File: config.mk
export PLATFORM = ihp-sg13g2
export DESIGN_NAME = zbt_display_reader
export DESIGN_NICKNAME = d
export VERILOG_FILES = /design/src/rtl/zbt_display_reader.sv
export SDC_FILE = /design/constraint.sdc
export NUM_CORES = 1
export LEC_CHECK = 0
export BUFFER_PORTS_ARGS = -buffer_cell sg13g2_buf_2
export CAP_MARGIN = 15
export CORE_MARGIN = 30
export CORE_UTILIZATION = 33
export CTS_CLUSTER_SIZE = 5
export DETAILED_ROUTE_END_ITERATION = 10
export GPL_TIMING_DRIVEN = 0
export HOLD_SLACK_MARGIN = 0.06
export PLACE_DENSITY_LB_ADDON = 0.15
export REMOVE_ABC_BUFFERS = 1
export SLEW_MARGIN = 10
export SYNTH_ARGS = -nofsm -noshare
export SYNTH_HDL_FRONTEND = slang
export SYNTH_SLANG_ARGS = --single-unit
File: constraint.sdc
create_clock -name clk -period 1.81 [get_ports clk]
set_input_delay 0.181 -clock clk [delete_from_list [all_inputs] [get_ports clk]]
set_output_delay 0.181 -clock clk [all_outputs]
set_load 0.01 [all_outputs]
File: src/rtl/zbt_display_reader.sv
// Display-side ZBT reader: prefetches packed 4-pixel words one group ahead of the
// raster and emits one pixel per clock, one cycle behind hcount/vcount.
module zbt_display_reader #(
  parameter int H_ACTIVE = 640,
  parameter int V_ACTIVE = 480,
  parameter int H_TOTAL  = 800,
  parameter int V_TOTAL  = 525
) (
  input  logic        clk,
  input  logic        reset_n,
  input  logic [10:0] hcount,
  input  logic [9:0]  vcount,
  input  logic        bank_sel,
  output logic [18:0] zbtr_read_addr,
  input  logic [35:0] zbtr_read_data,
  output logic [7:0]  px_out,
  output logic        px_valid,
  output logic        frame_start
);

  logic        bank_q, bank_d;
  logic [18:0] addr_q, addr_d;
  logic [35:0] word_q, word_d;
  logic [7:0]  px_q, px_d;
  logic        px_valid_q, px_valid_d;
  logic        frame_start_q, frame_start_d;

  logic        fetch_edge, frame_edge, target_active, active;
  logic [11:0] tcol_raw, tcol;
  logic [9:0]  tline;
  logic [7:0]  sel_byte;

  always_comb begin
    fetch_edge = (hcount[1:0] == 2'b11);
    frame_edge = (hcount == 11'(H_TOTAL - 5)) && (vcount == 10'(V_TOTAL - 1));

    // Target column five ahead of the raster; past the line end it wraps onto the next line.
    tcol_raw = {1'b0, hcount} + 12'd5;
    if (tcol_raw >= 12'(H_TOTAL)) begin
      tcol  = tcol_raw - 12'(H_TOTAL);
      tline = (vcount == 10'(V_TOTAL - 1)) ? 10'd0 : vcount + 10'd1;
    end else begin
      tcol  = tcol_raw;
      tline = vcount;
    end
    target_active = (tcol < 12'(H_ACTIVE)) && ({1'b0, tline} < 11'(V_ACTIVE));

    // The frame-boundary fetch already uses the newly latched bank.
    bank_d = frame_edge ? bank_sel : bank_q;
    addr_d = (fetch_edge && target_active) ? {bank_d, tline, tcol[9:2]} : addr_q;
    word_d = fetch_edge ? zbtr_read_data : word_q;

    case (hcount[1:0])
      2'd0:    sel_byte = word_q[31:24];
      2'd1:    sel_byte = word_q[23:16];
      2'd2:    sel_byte = word_q[15:8];
      default: sel_byte = word_q[7:0];
    endcase

    active        = ({1'b0, hcount} < 12'(H_ACTIVE)) && ({1'b0, vcount} < 11'(V_ACTIVE));
    px_d          = active ? sel_byte : 8'd0;
    px_valid_d    = active;
    frame_start_d = (hcount == 11'd0) && (vcount == 10'd0);
  end

  always_ff @(posedge clk or negedge reset_n) begin
    if (!reset_n) begin
      bank_q        <= 1'b0;
      addr_q        <= '0;
      word_q        <= '0;
      px_q          <= '0;
      px_valid_q    <= 1'b0;
      frame_start_q <= 1'b0;
    end else begin
      bank_q        <= bank_d;
      addr_q        <= addr_d;
      word_q        <= word_d;
      px_q          <= px_d;
      px_valid_q    <= px_valid_d;
      frame_start_q <= frame_start_d;
    end
  end

  assign zbtr_read_addr = addr_q;
  assign px_out         = px_q;
  assign px_valid       = px_valid_q;
  assign frame_start    = frame_start_q;

endmodule
**Word level (Yosys, flattened, before mapping)**

Index checks and enable logic that the tools add are counted.

- Bits of input ports: 60
- Output and inout bits: 29
- Bits in registers: 62
- Word-level logic and storage cells: 33

- Add/subtract/negate cells: 3
- Multiplexer cells: 6
- Magnitude comparators: 5
- Reductions and logical operators: 8
- Eq/ne operators: 5

Operators by type and width:

| operator | number |
|---|---|
| 8-bit case mux with 3 select lines | 1 |
| 10-bit by 9-bit less-than comparator with 1-bit output, second input constant | 2 |
| 10-bit two-way mux | 2 |
| 11-bit by 3-bit adder with 12-bit output, second input constant | 1 |
| 12-bit by 10-bit >= comparator with 1-bit output, second input constant | 1 |
| 12-bit by 10-bit less-than comparator with 1-bit output, second input constant | 1 |
| 12-bit two-way mux | 1 |
| 12-bit by 10-bit subtractor with 12-bit output, second input constant | 1 |
| 11-bit by 10-bit == test with 1-bit output, second input constant | 1 |
| 11-bit logical NOT | 1 |
| 11-bit by 10-bit less-than comparator with 1-bit output, second input constant | 1 |
| 10-bit by 1-bit adder with 10-bit output, second input constant | 1 |
| 10-bit == test, second input constant | 1 |
| 10-bit logical NOT | 1 |
| 8-bit two-way mux | 1 |
| 1-bit logical AND | 5 |
| 2-bit == test, second input constant | 2 |
| 2-bit by 1-bit == test with 1-bit output, second input constant | 1 |
| 2-bit logical NOT | 1 |
| 1-bit two-way mux | 1 |

**Depth between registers and ports, before layout**

Gate-level depths: netlist of run 1.

- Depth in word-level cells: 6
- Mapped depth: 10
- Depth with buffers taken out: 7

**Least setup slack after synthesis of run 1**

OpenSTA, ideal clock, no wires.

- Path kind: input port to flip-flop
- From: input port hcount[5]
- To: register addr_q[10] (netlist: zbtr_read_addr[10])
- Setup time: 0.122 ns
- Data arrival time: 1.269 ns
- Stages: 10
- Path buffers: 3
- Path slack: 0.419 ns
- Cells stage by stage: buf_1 > or2_1 > a221oi_1 > nor4_1 > a221oi_1 > nor3_1 > nand3b_1 > buf_4 > buf_8 > mux2_1

- Cells in the longest elaborated chain, start to end: 6
- Elaborated cells on any way between the ends: 9
- Classes of those cells: add/sub: 2; order compare: 3; mux: 2; reduce/logical: 2

Ends and longest elaborated chain:

| item | RTL line | source |
|---|---|---|
| from (decl) | 11 | `input logic [10:0] hcount,` |
| 11-bit by 3-bit adder with 12-bit output * | 38 | `tcol_raw = {1'b0, hcount} + 12'd5;` |
| 12-bit by 10-bit subtractor with 12-bit output or 12-bit by 10-bit >= comparator with 1-bit output (tied branches) | 40, 39 |  |
| 12-bit two-way mux or 10-bit two-way mux (tied branches) | 39 | `if (tcol_raw >= 12'(H_TOTAL)) begin` |
| 12-bit by 10-bit less-than comparator with 1-bit output or 10-bit by 9-bit less-than comparator with 1-bit output (tied branches) | 46 | `target_active = (tcol < 12'(H_ACTIVE)) && ({1'b0, tline} < 11'(V_ACTIVE));` |
| 1-bit logical AND | 46 |  |
| 1-bit logical AND | 50 | `addr_d = (fetch_edge && target_active) ? {bank_d, tline, tcol[9:2]} : addr_q;` |
| to (signal assigned) | 76 | `addr_q <= addr_d;` |
| to (decl) | 22 | `logic [18:0] addr_q, addr_d;` |

Every way passes the cells marked *; elsewhere a longest branch is shown, timed or not.
A chain may end at the register's enable or synchronous reset.

**Final worst setup path of run 1**

- From: input port hcount[1]
- To: register addr_q[16] (netlist: zbtr_read_addr[16])

- Cells in the longest elaborated chain, start to end: 6
- Elaborated cells on any way between the ends: 10
- Classes of those cells: add/sub: 2; order compare: 3; eq/ne: 1; mux: 2; reduce/logical: 2

Ends and longest elaborated chain:

| item | RTL line |
|---|---|
| 11-bit by 3-bit adder with 12-bit output | 38 |
| 12-bit by 10-bit subtractor with 12-bit output or 12-bit by 10-bit >= comparator with 1-bit output (tied branches) | 40, 39 |
| 12-bit two-way mux or 10-bit two-way mux (tied branches) | 39 |
| 12-bit by 10-bit less-than comparator with 1-bit output or 10-bit by 9-bit less-than comparator with 1-bit output (tied branches) | 46 |
| 1-bit logical AND | 46 |
| 1-bit logical AND | 50 |

Parallel ways exist; a longest one is shown, timed or not.

==> impl_metrics.tcl, run 1 <==
set metrics [dict create \
    cp_max_fo 8 \
    run_status "finished with violations" \
    num_antenna_cells 0 \
    cp-end-kind "flop" \
    final_max_slew_viol_count 0 \
    powerDensity_nw_per_um2 510 \
    place_hpwl_mm 10.3 \
    io_pins 89 \
    dr.pass1.iters 4 \
    synthCells 256 \
    holdWs_ns 0.122 \
    crit_type "in -> reg" \
    core_um2 16700 \
    drt_iter0_drc 63 \
    grt_max_degree 17 \
    violations "max-fanout violations" \
    drv_fanout 1 \
    globalRouteTotalUtil_pct 5.00 \
    cts_tree "built" \
    final_nets 468 \
    cts_buffer_depth 2 \
    cts_htree_levels 4 \
    rsz0062_at_grt "false" \
    grt-ovfl-total 0 \
    fmax_mhz 606 \
    crit_path_start_kind "input pin" \
    hold_path_class "in -> reg" \
    start_util_pct 33.8 \
    fin_area_um2 7440 \
    wl_mm 13.2 \
    synthFlopType "dfrbpq_1" \
    portBuffers 84 \
    ant_nets 0 \
    maxCapViolations 0 \
    final-hold-violation-count 0 \
    cp.required_ns 2.02 \
    max_slew.worst_pin.slew_ns 0.245 \
    preCtsSetupSlack_ns -0.452 \
    fin_cells 408 \
    cts_sinks 62 \
    power_leakage_nw 634 \
    placedInstanceArea_um2 6460 \
    num_vias 2393 \
    layout-drive-gt1-share_pct 27.0 \
    path_clk_slew_ns 0.03 \
    setup_viol 0 \
    finalCritPeriodShare_pct 91.1 \
    taps 0 \
    drc_errors 0 \
    clk_latency_ns 0.33 \
    avgSynthCellArea_um2 22.0 \
    detail_route.vias_per_cell 5.87 \
    finalCriticalPeriod_ns 1.65 \
    synth-seq-cells 62 \
    root_buffer "buf_4" \
    avgRoutedWirePerCell_um 32.4 \
    die_w_um 191 \
    dieArea_um2 36400 \
    dp.cells 354 \
    ir_worst_vdd_v 0.00439 \
    clock_skew_ns 0.00386 \
    synth-warning-count 1 \
    finalPower_mw 3.80 \
    grt_pass1_wl_mm 19.7 \
    critPathArrivalTime_ns 1.86 \
    setup_tns_ns 0 \
    grt_pass1_vias 2746 \
    final.setup.worst_slack_ns 0.161 \
    die_height_um 191 \
    area_growth_pct 31.9 \
    final_util_pct 44.5 \
    synthDistinctLibCells 31 \
    row_count 34 \
    antenna_found_initial 0 \
    ys_seq_area_share_pct 53.8 \
    syn_area_um2 5640 \
    cts_buffers 17 \
    gp_congestion 0.524 \
    relSlewSlack_pct 90.2 \
]
==> report_power, final <==
group | internal (mW) | switching [mW]
Combinational | 0.326 | 0.214
Sequential | 2.13 | 0.0690
Clock | 0.668 | 0.392
==> layout make-up <==
| type | count | area (um2) |
|---|---|---|
| fill | 989 | 9270 |
| sequential | 62 | 3040 |
| multi-input combinational | 175 | 2430 |
| timing repair buffer | 147 | 1540 |
| clock buffer | 17 | 392 |
| inverter | 5 | 27.2 |
| clock inverter | 2 | 10.9 |
==> per-layer routing <==
layer / track usage [%] / routed length (um)
Metal2: 11.8 / 7090
Metal3: 8.52 / 6050
Metal5: 0 / 0
Metal4: 0 / 97
==> cell families (layout without fill, tap and decap cells) <==
logic type             Yosys count  count (layout)  synth area share [%]
buffers and inverters           19             171                  3.05
XOR/XNOR                        12              12                  3.09
multiplexers                    59              59                  21.8
AO/OA/AOI/OAI                   32              32                  6.27
flip-flops                      62              62                  53.8
AND/OR/NAND/NOR                 72              72                  12.0
==> what timing repair did <==
item,CTS,global route
pin swaps,0,0
endpoints found under the setup margin,4,4
endpoints found under the hold margin,34,0
hold buffers,35,0
setup buffers,0,0
gates resized for setup,2,1
==> registers in the layout (all words and copies together) (netlist names) <==
| name | flops |
|---|---|
| word_q | 32 |
| px_out | 8 |
| bank_q | 1 |
| zbtr_read_addr | 19 |
| frame_start | 1 |
| px_valid | 1 |
==> Yosys cell counts (2+ instances only) <==
| cell | number | area [um2] |
|---|---|---|
| a21oi_1 | 7 | 63.5 |
| o21ai_1 | 10 | 90.7 |
| nand4_1 | 4 | 43.5 |
| and2_1 | 7 | 63.5 |
| a221oi_1 | 3 | 43.5 |
| mux4_1 | 8 | 305 |
| inv_1 | 5 | 27.2 |
| buf_1 | 7 | 50.8 |
| dfrbpq_1 | 62 | 3040 |
| nand2_1 | 13 | 94.3 |
| nand3_1 | 4 | 36.3 |
| mux2_1 | 51 | 925 |
| buf_2 | 3 | 27.2 |
| nor2_1 | 11 | 79.8 |
| a21o_1 | 6 | 76.2 |
| or2_1 | 2 | 18.1 |
| buf_4 | 3 | 43.5 |
| a21oi_2 | 4 | 58.1 |
| xor2_1 | 2 | 29.0 |
| nor3_1 | 7 | 63.5 |
| xnor2_1 | 10 | 145 |
| nor4_1 | 6 | 65.3 |
| a22oi_1 | 2 | 21.7 |
| and4_1 | 4 | 58.1 |
| nor2b_1 | 8 | 72.6 |
| and3_1 | 2 | 25.4 |
==> placed cells by master (no fill, tap or decap), types with 6 or more instances in the layout <==
cell	instances
buf_2	87
dfrbpq_1	62
mux2_1	51
dlygate4sd3_1	35
buf_1	25
buf_8	16
nand2_1	13
nor2_1	11
o21ai_1	10
xnor2_1	10
mux4_1	8
nor2b_1	8
inv_1	7
a21oi_1	7
nor3_1	7
and2_1	7
nor4_1	6
a21o_1	6
==> worst paths after layout <==
kind	cells past startpoint	slack [ns]	from	end
worst max-delay path	11	0.16	hcount[1]	zbtr_read_addr[16]$_DFFE_PN0P_
worst min-delay path	4	0.12	vcount[9]	px_valid$_DFF_PN0_
worst max register to register	2	1.23	word_q[18]$_DFFE_PN0P_	px_out[2]$_DFF_PN0_
worst min register to register	1	0.27	zbtr_read_addr[17]$_DFFE_PN0P_	zbtr_read_addr[17]$_DFFE_PN0P_
max in group asynchronous	5	0.86	reset_n	px_out[0]$_DFF_PN0_
min in group asynchronous	3	0.30	reset_n	word_q[7]$_DFFE_PN0P_
==> worst max-delay path, stage by stage <==
cell and delay, ns:
buf_2 0.07, buf_2 0.19, a21o_1 0.24, a21oi_2 0.15, a21oi_2 0.20, a21oi_2 0.10
nor4_2 0.15, nand3b_1 0.11, buf_2 0.16, buf_1 0.15, mux2_1 0.15
No activity file was read; power rests on OpenSTA's default activity.
==> run 2, diff against run 1 <==
Settings changed: ABC_AREA set to 1.
==> run 2 against run 1 <==
The flow finishes with violations (max-fanout violations, negative setup slack); clock-buffer cell count is the same; clock skew increased by 0.0043 ns; hold slack got worse by 0.010 ns; final cell count up 37%; via count grew 25%; highest routed layer unchanged.
==> impl_metrics.tcl, run 2 <==
set metrics [dict create \
    run_status "finished with violations" \
    violations "max-fanout violations, negative setup slack" \
    hold_path_end "frame_start$_DFF_PN0_" \
    maxCapViolations 0 \
    area_growth_pct 49.6 \
    path_clk_slew_ns 0.04 \
    io_pins 89 \
    root_buffer "buf_4" \
    wl_mm 14.9 \
    p_comb_share_pct 15.0 \
    mostFrequentLayoutCells "buf_2 (90), buf_1 (85), dfrbpq_1 (62), nand2_2 (41), dlygate4sd3_1 (39)" \
    crit_type "in -> reg" \
    antenna_found_initial 0 \
    place_hpwl_mm 10.7 \
    hold_path_class "in -> reg" \
    gp_congestion 0.524 \
    final-hold-violation-count 0 \
    avgSynthCellArea_um2 16.9 \
    fin_area_um2 8290 \
    avgRoutedWirePerCell_um 26.5 \
    grt-ovfl-total 0 \
    synth_xor_area_share_pct 2.88 \
    relSlewSlack_pct 81.1 \
    rsz0062_at_grt "true" \
    cts_sinks 62 \
    grt_pass1_vias 3050 \
    grt_use_metal2_pct 13.5 \
    placedInstanceArea_um2 6420 \
    max_slew.worst_pin.slew_ns 0.474 \
    die_w_um 190 \
    top_register "word_q" \
    taps 0 \
    hold_start "vcount[4]" \
    ys_seq_area_share_pct 54.8 \
    finalCritPeriodShare_pct 112 \
    detail_route.vias_per_cell 5.36 \
    synth.largest_area_cell "dfrbpq_1" \
    globalRouteTotalUtil_pct 5.58 \
    power_leakage_nw 580 \
    clk_latency_ns 0.33 \
    grt_max_degree 17 \
    synthCells 327 \
    p_seq_share_pct 57.1 \
    r2r_slack_ns 1.22 \
    cts_htree_levels 4 \
    setup_tns_ns -3.55 \
    grt_pass1_wl_mm 21.8 \
    holdWs_ns 0.111 \
    crit_path_start_kind "input pin" \
    cp_max_fo 3 \
    timing.rr.end "px_out[7]$_DFF_PN0_" \
    cp.required_ns 2.02 \
    clock_skew_ns 0.00813 \
    crit_path_start "hcount[0]" \
    num_antenna_cells 0 \
    syn_area_um2 5540 \
    use_metal4_pct 0.0861 \
    powerDensity_nw_per_um2 461 \
    synthTopCellsByCount "nand2_1 (66), dfrbpq_1 (62), inv_1 (32)" \
    core_um2 16600 \
    largest_reg_flops 32 \
    yosysMostFrequentCell "nand2_1" \
    synthFlopType "dfrbpq_1" \
    synth_comb_area_leader "simple AND/OR/NAND/NOR gates" \
    dieArea_um2 35900 \
    fmax_mhz 495 \
    synth-warning-count 1 \
    cp-end-kind "flop" \
    synth-seq-cells 62 \
    synth_mux_area_share_pct 8.19 \
    synthDistinctLibCells 25 \
    drt_iter0_drc 103 \
    yosys.area_share.simple_pct 23.7 \
    ant_nets 0 \
    critPathArrivalTime_ns 2.23 \
    die_height_um 190 \
    num_vias 2999 \
    synth_compound_area_share_pct 5.80 \
    dr.pass1.iters 4 \
    cts_buffers 17 \
    layout-drive-gt1-share_pct 29.3 \
    final.setup.worst_slack_ns -0.211 \
    r2r_cells 4 \
    setup_viol 19 \
    portBuffers 84 \
    final_max_slew_viol_count 0 \
    r2r_start "word_q[15]$_DFFE_PN0P_" \
    final_common_cell "buf_2" \
    synthTopCellsByArea "dfrbpq_1 (55%), nand2_1 (8.6%), mux2_1 (8.2%)" \
    drc_errors 0 \
    power_switching_mw 0.726 \
    switching_share_pct 19.0 \
    grt_use_metal3_pct 9.22 \
    final_nets 620 \
    whs_path_depth 4 \
    synth_top_area_share_pct 54.8 \
    ir_worst_vdd_v 0.00906 \
    busiest_layer "Metal2" \
    cts_tree "built" \
    cts_buffer_depth 2 \
    finalCriticalPeriod_ns 2.02 \
    preCtsSetupSlack_ns -1.16 \
    drv_fanout 1 \
    start_util_pct 33.4 \
    clock_power_share_pct 27.9 \
    power.internal_mw 3.10 \
    row_count 34 \
]
[run 2: logic make-up (layout without fill, tap and decap cells)]
kind of cell	after synthesis	after routing
buffers and inverters	40	273
DFF	62	62
xor gates and xnor gates	11	11
and+or+nand+nor	159	159
muxes	25	25
AOI/OAI and AO/OA	30	30
[run 2: final cells by class]
type	count	area (um2)
clock buffer	17	392
clock inverter	2	10.9
fill	968	8300
inverter	32	174
multi-input combinational	225	2380
sequential	62	3040
timing repair buffer	222	2290
[run 2: worst max-delay path: stages]
cell and delay (ns):
buf_16 0.05, nand2_2 0.09, nand2_2 0.05, nand3_1 0.14
buf_2 0.12, nor3_2 0.06, nand3_1 0.13, buf_2 0.12
nand2_2 0.05, buf_1 0.07, buf_1 0.07, buf_1 0.07
buf_1 0.06, buf_1 0.07, inv_1 0.05, xnor2_1 0.09
inv_1 0.05, buf_1 0.08, buf_1 0.07, buf_1 0.07
buf_1 0.06, buf_1 0.07, buf_1 0.07, buf_1 0.06
buf_1 0.06, buf_1 0.06, nand3_1 0.06, nand2_1 0.05
[run 2: power groups by stage]
stage / clock network, mW / logic [mW] / registers (mW)
final: 1.07 / 0.574 / 2.18
after global routing: 1.15 / 0.643 / 2.20
after CTS: 1.10 / 0.541 / 2.18
after detailed placement: 0 / 0.441 / 2.19
after global placement: 0 / 0.432 / 2.19
after floorplan: 0 / 0.197 / 2.20
[run 2: worst max path at each step]
stage | endpoint | slack (ns) | depth (start not counted)
finish | zbtr_read_addr[6]$_DFFE_PN0P_ | -0.21 | 28
global route | zbtr_read_addr[6]$_DFFE_PN0P_ | -0.36 | 26
CTS | zbtr_read_addr[7]$_DFFE_PN0P_ | -0.13 | 24
detailed placement | zbtr_read_addr[12]$_DFFE_PN0P_ | -1.16 | 26
global placement | zbtr_read_addr[0]$_DFFE_PN0P_ | -2.05 | 18
floorplan | zbtr_read_addr[17]$_DFFE_PN0P_ | -1.10 | 16
[run 2: repair_timing]
| item | 4_1_cts | 5_1_grt |
|---|---|---|
| resized for setup | 37 | 29 |
| pin swaps | 11 | 21 |
| hold buffers | 36 | 3 |
| endpoints found under the hold margin | 34 | 1 |
| setup buffers | 54 | 28 |
| setup endpoints to repair | 19 | 20 |
| gates cloned | 0 | 0 |
[run 2: per-stage QoR]
stage,utilization (%),cells,power [mW]
2_1_floorplan,-,319,2.40
3_3_place_gp,37.5,403,2.62
3_5_place_dp,38.7,431,2.63
4_1_cts,48.2,537,3.82
5_1_grt,50.0,560,4.00
6_report,50.0,560,3.82
[run 2: routing by layer]
layer,part of all wire [%],wire length (um)
Metal4,2.9,437
Metal5,0,0
Metal3,44,6560
Metal2,53,7860
==> run 3, diff against run 2 <==
Settings changed: CORE_ASPECT_RATIO set to 1.4.
Clock period 1.81 ns to 1.8 ns, I/O delays scaled along.
==> run 3 against run 2 <==
The run still ends with max-fanout violations, negative setup slack unresolved; via count fell by 4.8%; register-to-register slack hardly changed; sequential cell count did not move; clock-buffer cell count is the same; sequential power about the same; utilization shrank 0.24 points; cell area shrank 1.2%; critical path type unchanged; largest cell class unchanged; highest routed layer unchanged.
==> impl_metrics.tcl, run 3 (synthesized netlist as in run 2, its figures left out) <==
set metrics [dict create \
    root_buffer "buf_8" \
    finalCritPeriodShare_pct 115 \
    cp-end-kind "flop" \
    drt_iter0_drc 178 \
    run_status "finished with violations" \
    drc_errors 0 \
    num_antenna_cells 0 \
    cp_max_fo 5 \
    grt-ovfl-total 0 \
    crit_slowest_cell "nand4_1" \
    fin_area_um2 8190 \
    setup_viol 19 \
    taps 0 \
    portBuffers 84 \
    final_common_cell "buf_2" \
    grt_max_degree 17 \
    die_height_um 213 \
    finalCriticalPeriod_ns 2.06 \
    hold_path_class "in -> reg" \
    clock_skew_ns 0.00423 \
    cts_sinks 62 \
    powerDensity_nw_per_um2 555 \
    crit_path_start_kind "input pin" \
    detail_route.vias_per_cell 5.38 \
    placedInstanceArea_um2 6430 \
    cp.required_ns 1.98 \
    mostFrequentLayoutCells "buf_2 (90), buf_1 (81), dfrbpq_1 (62), nand2_1 (48), inv_1 (33)" \
    layout-drive-gt1-share_pct 28.7 \
    slowest_delay_ns 0.14 \
    whs_path_depth 2 \
    drv_fanout 1 \
    r2r_cells 4 \
    final-hold-violation-count 0 \
    dr.pass1.iters 4 \
    gp_congestion 0.546 \
    area_growth_pct 47.8 \
    cts_tree "built" \
    crit_type "in -> reg" \
    die_w_um 170 \
    preCtsSetupSlack_ns -1.27 \
    clk_latency_ns 0.29 \
    final_max_slew_viol_count 0 \
    final.setup.worst_slack_ns -0.263 \
    power_leakage_nw 574 \
    core_um2 16500 \
    path_clk_slew_ns 0.03 \
    io_pins 89 \
    cts_buffer_depth 2 \
    final_nets 590 \
    ant_nets 0 \
    top_register "word_q" \
    row_count 40 \
    violations "max-fanout violations, negative setup slack" \
    start_util_pct 33.6 \
    globalRouteTotalUtil_pct 5.72 \
    ir_worst_vdd_v 0.00429 \
    dieArea_um2 36200 \
    critPathArrivalTime_ns 2.24 \
    cts_htree_levels 4 \
    avgRoutedWirePerCell_um 27.5 \
    place_hpwl_mm 10.9 \
    grt_pass1_wl_mm 22.1 \
    grt_pass1_vias 3088 \
    relSlewSlack_pct 81.7 \
    fmax_mhz 485 \
    cts_buffers 17 \
    num_vias 2854 \
    antenna_found_initial 0 \
    wl_metal2_mm 8.01 \
    rsz0062_at_grt "true" \
    maxCapViolations 0 \
    max_slew.worst_pin.slew_ns 0.458 \
    metal3_wirelength_mm 6.36 \
    dr_wl_metal4_um 198 \
    wl_mm 14.6 \
    largest_reg_flops 32 \
]
-- run 3: changes by cell type in the layout (fill, tap and decap cells not counted) --
cell           previous run  this run
buf_1                    85        81
buf_16                    2        20
buf_8                    21         5
dlygate4sd3_1            39        11
inv_1                    34        33
inv_2                     0         1
nand2_1                  32        48
nand2_2                  41        25
nor2_1                   30        29
nor2_2                    3         4
-- run 3: through the flow --
stage / hold WS, ns / instances / util [%] / TNS, ns / total power [mW]
after global routing: 0.0604 / 530 / 49.7 / -7.70 / 4.73
after CTS: 0.0605 / 531 / 49.5 / -4.18 / 4.58
after global placement: 0.268 / 403 / 37.8 / -49.16 / 2.63
final: 0.0659 / 530 / 49.7 / -4.41 / 4.55
after floorplan: 0.249 / 319 / - / -21.19 / 2.41
after detailed placement: 0.269 / 432 / 39.0 / -22.64 / 2.65
-- run 3: path summary, 6_finish.rpt --
kind                                                start                             end  slack [ns]
min in group asynchronous                         reset_n           word_q[9]$_DFFE_PN0P_        0.23
min reg2reg                zbtr_read_addr[17]$_DFFE_PN0P_  zbtr_read_addr[17]$_DFFE_PN0P_        0.28
min                                             vcount[9]              px_valid$_DFF_PN0_        0.07
max                                             hcount[0]  zbtr_read_addr[13]$_DFFE_PN0P_       -0.26
max reg2reg                        word_q[12]$_DFFE_PN0P_             px_out[4]$_DFF_PN0_        1.22
max in group asynchronous                         reset_n           word_q[2]$_DFFE_PN0P_        0.86
-- run 3: final cells by class --
| cell class | instances | area [um2] |
|---|---|---|
| clock buffer | 17 | 749 |
| clock inverter | 2 | 10.9 |
| fill | 988 | 8280 |
| inverter | 32 | 176 |
| multi-input combinational | 225 | 2330 |
| sequential | 62 | 3040 |
| timing repair buffer | 192 | 1890 |
-- run 3: routing by layer --
metal	vias to the layer above	share of wire (%)	track usage, %
Metal5	-	0	0
Metal4	0	1.4	0.175
Metal3	41	44	8.97
Metal2	1261	55	14.3
Metal1	1552	-	-
-- run 3: repair_timing --
item / 4_1_cts / 5_1_grt
endpoints found under the hold margin: 10 / 1
hold buffers: 10 / 1
gates cloned: 0 / 0
gates resized for setup: 43 / 11
setup endpoints to repair: 19 / 20
setup buffers: 70 / 9
pin swaps: 17 / 21
-- run 3: worst max-delay path, delay by kind of cell --
family	cells	cell delay (ns)
buffers and inverters	13	0.91
AND/OR/NAND/NOR	16	1.13
-- run 3: power breakdown --
group | switching [mW] | internal, mW
Combinational | 0.248 | 0.280
Sequential | 0.0670 | 2.13
Clock | 0.495 | 1.33
Total | 0.811 | 3.74
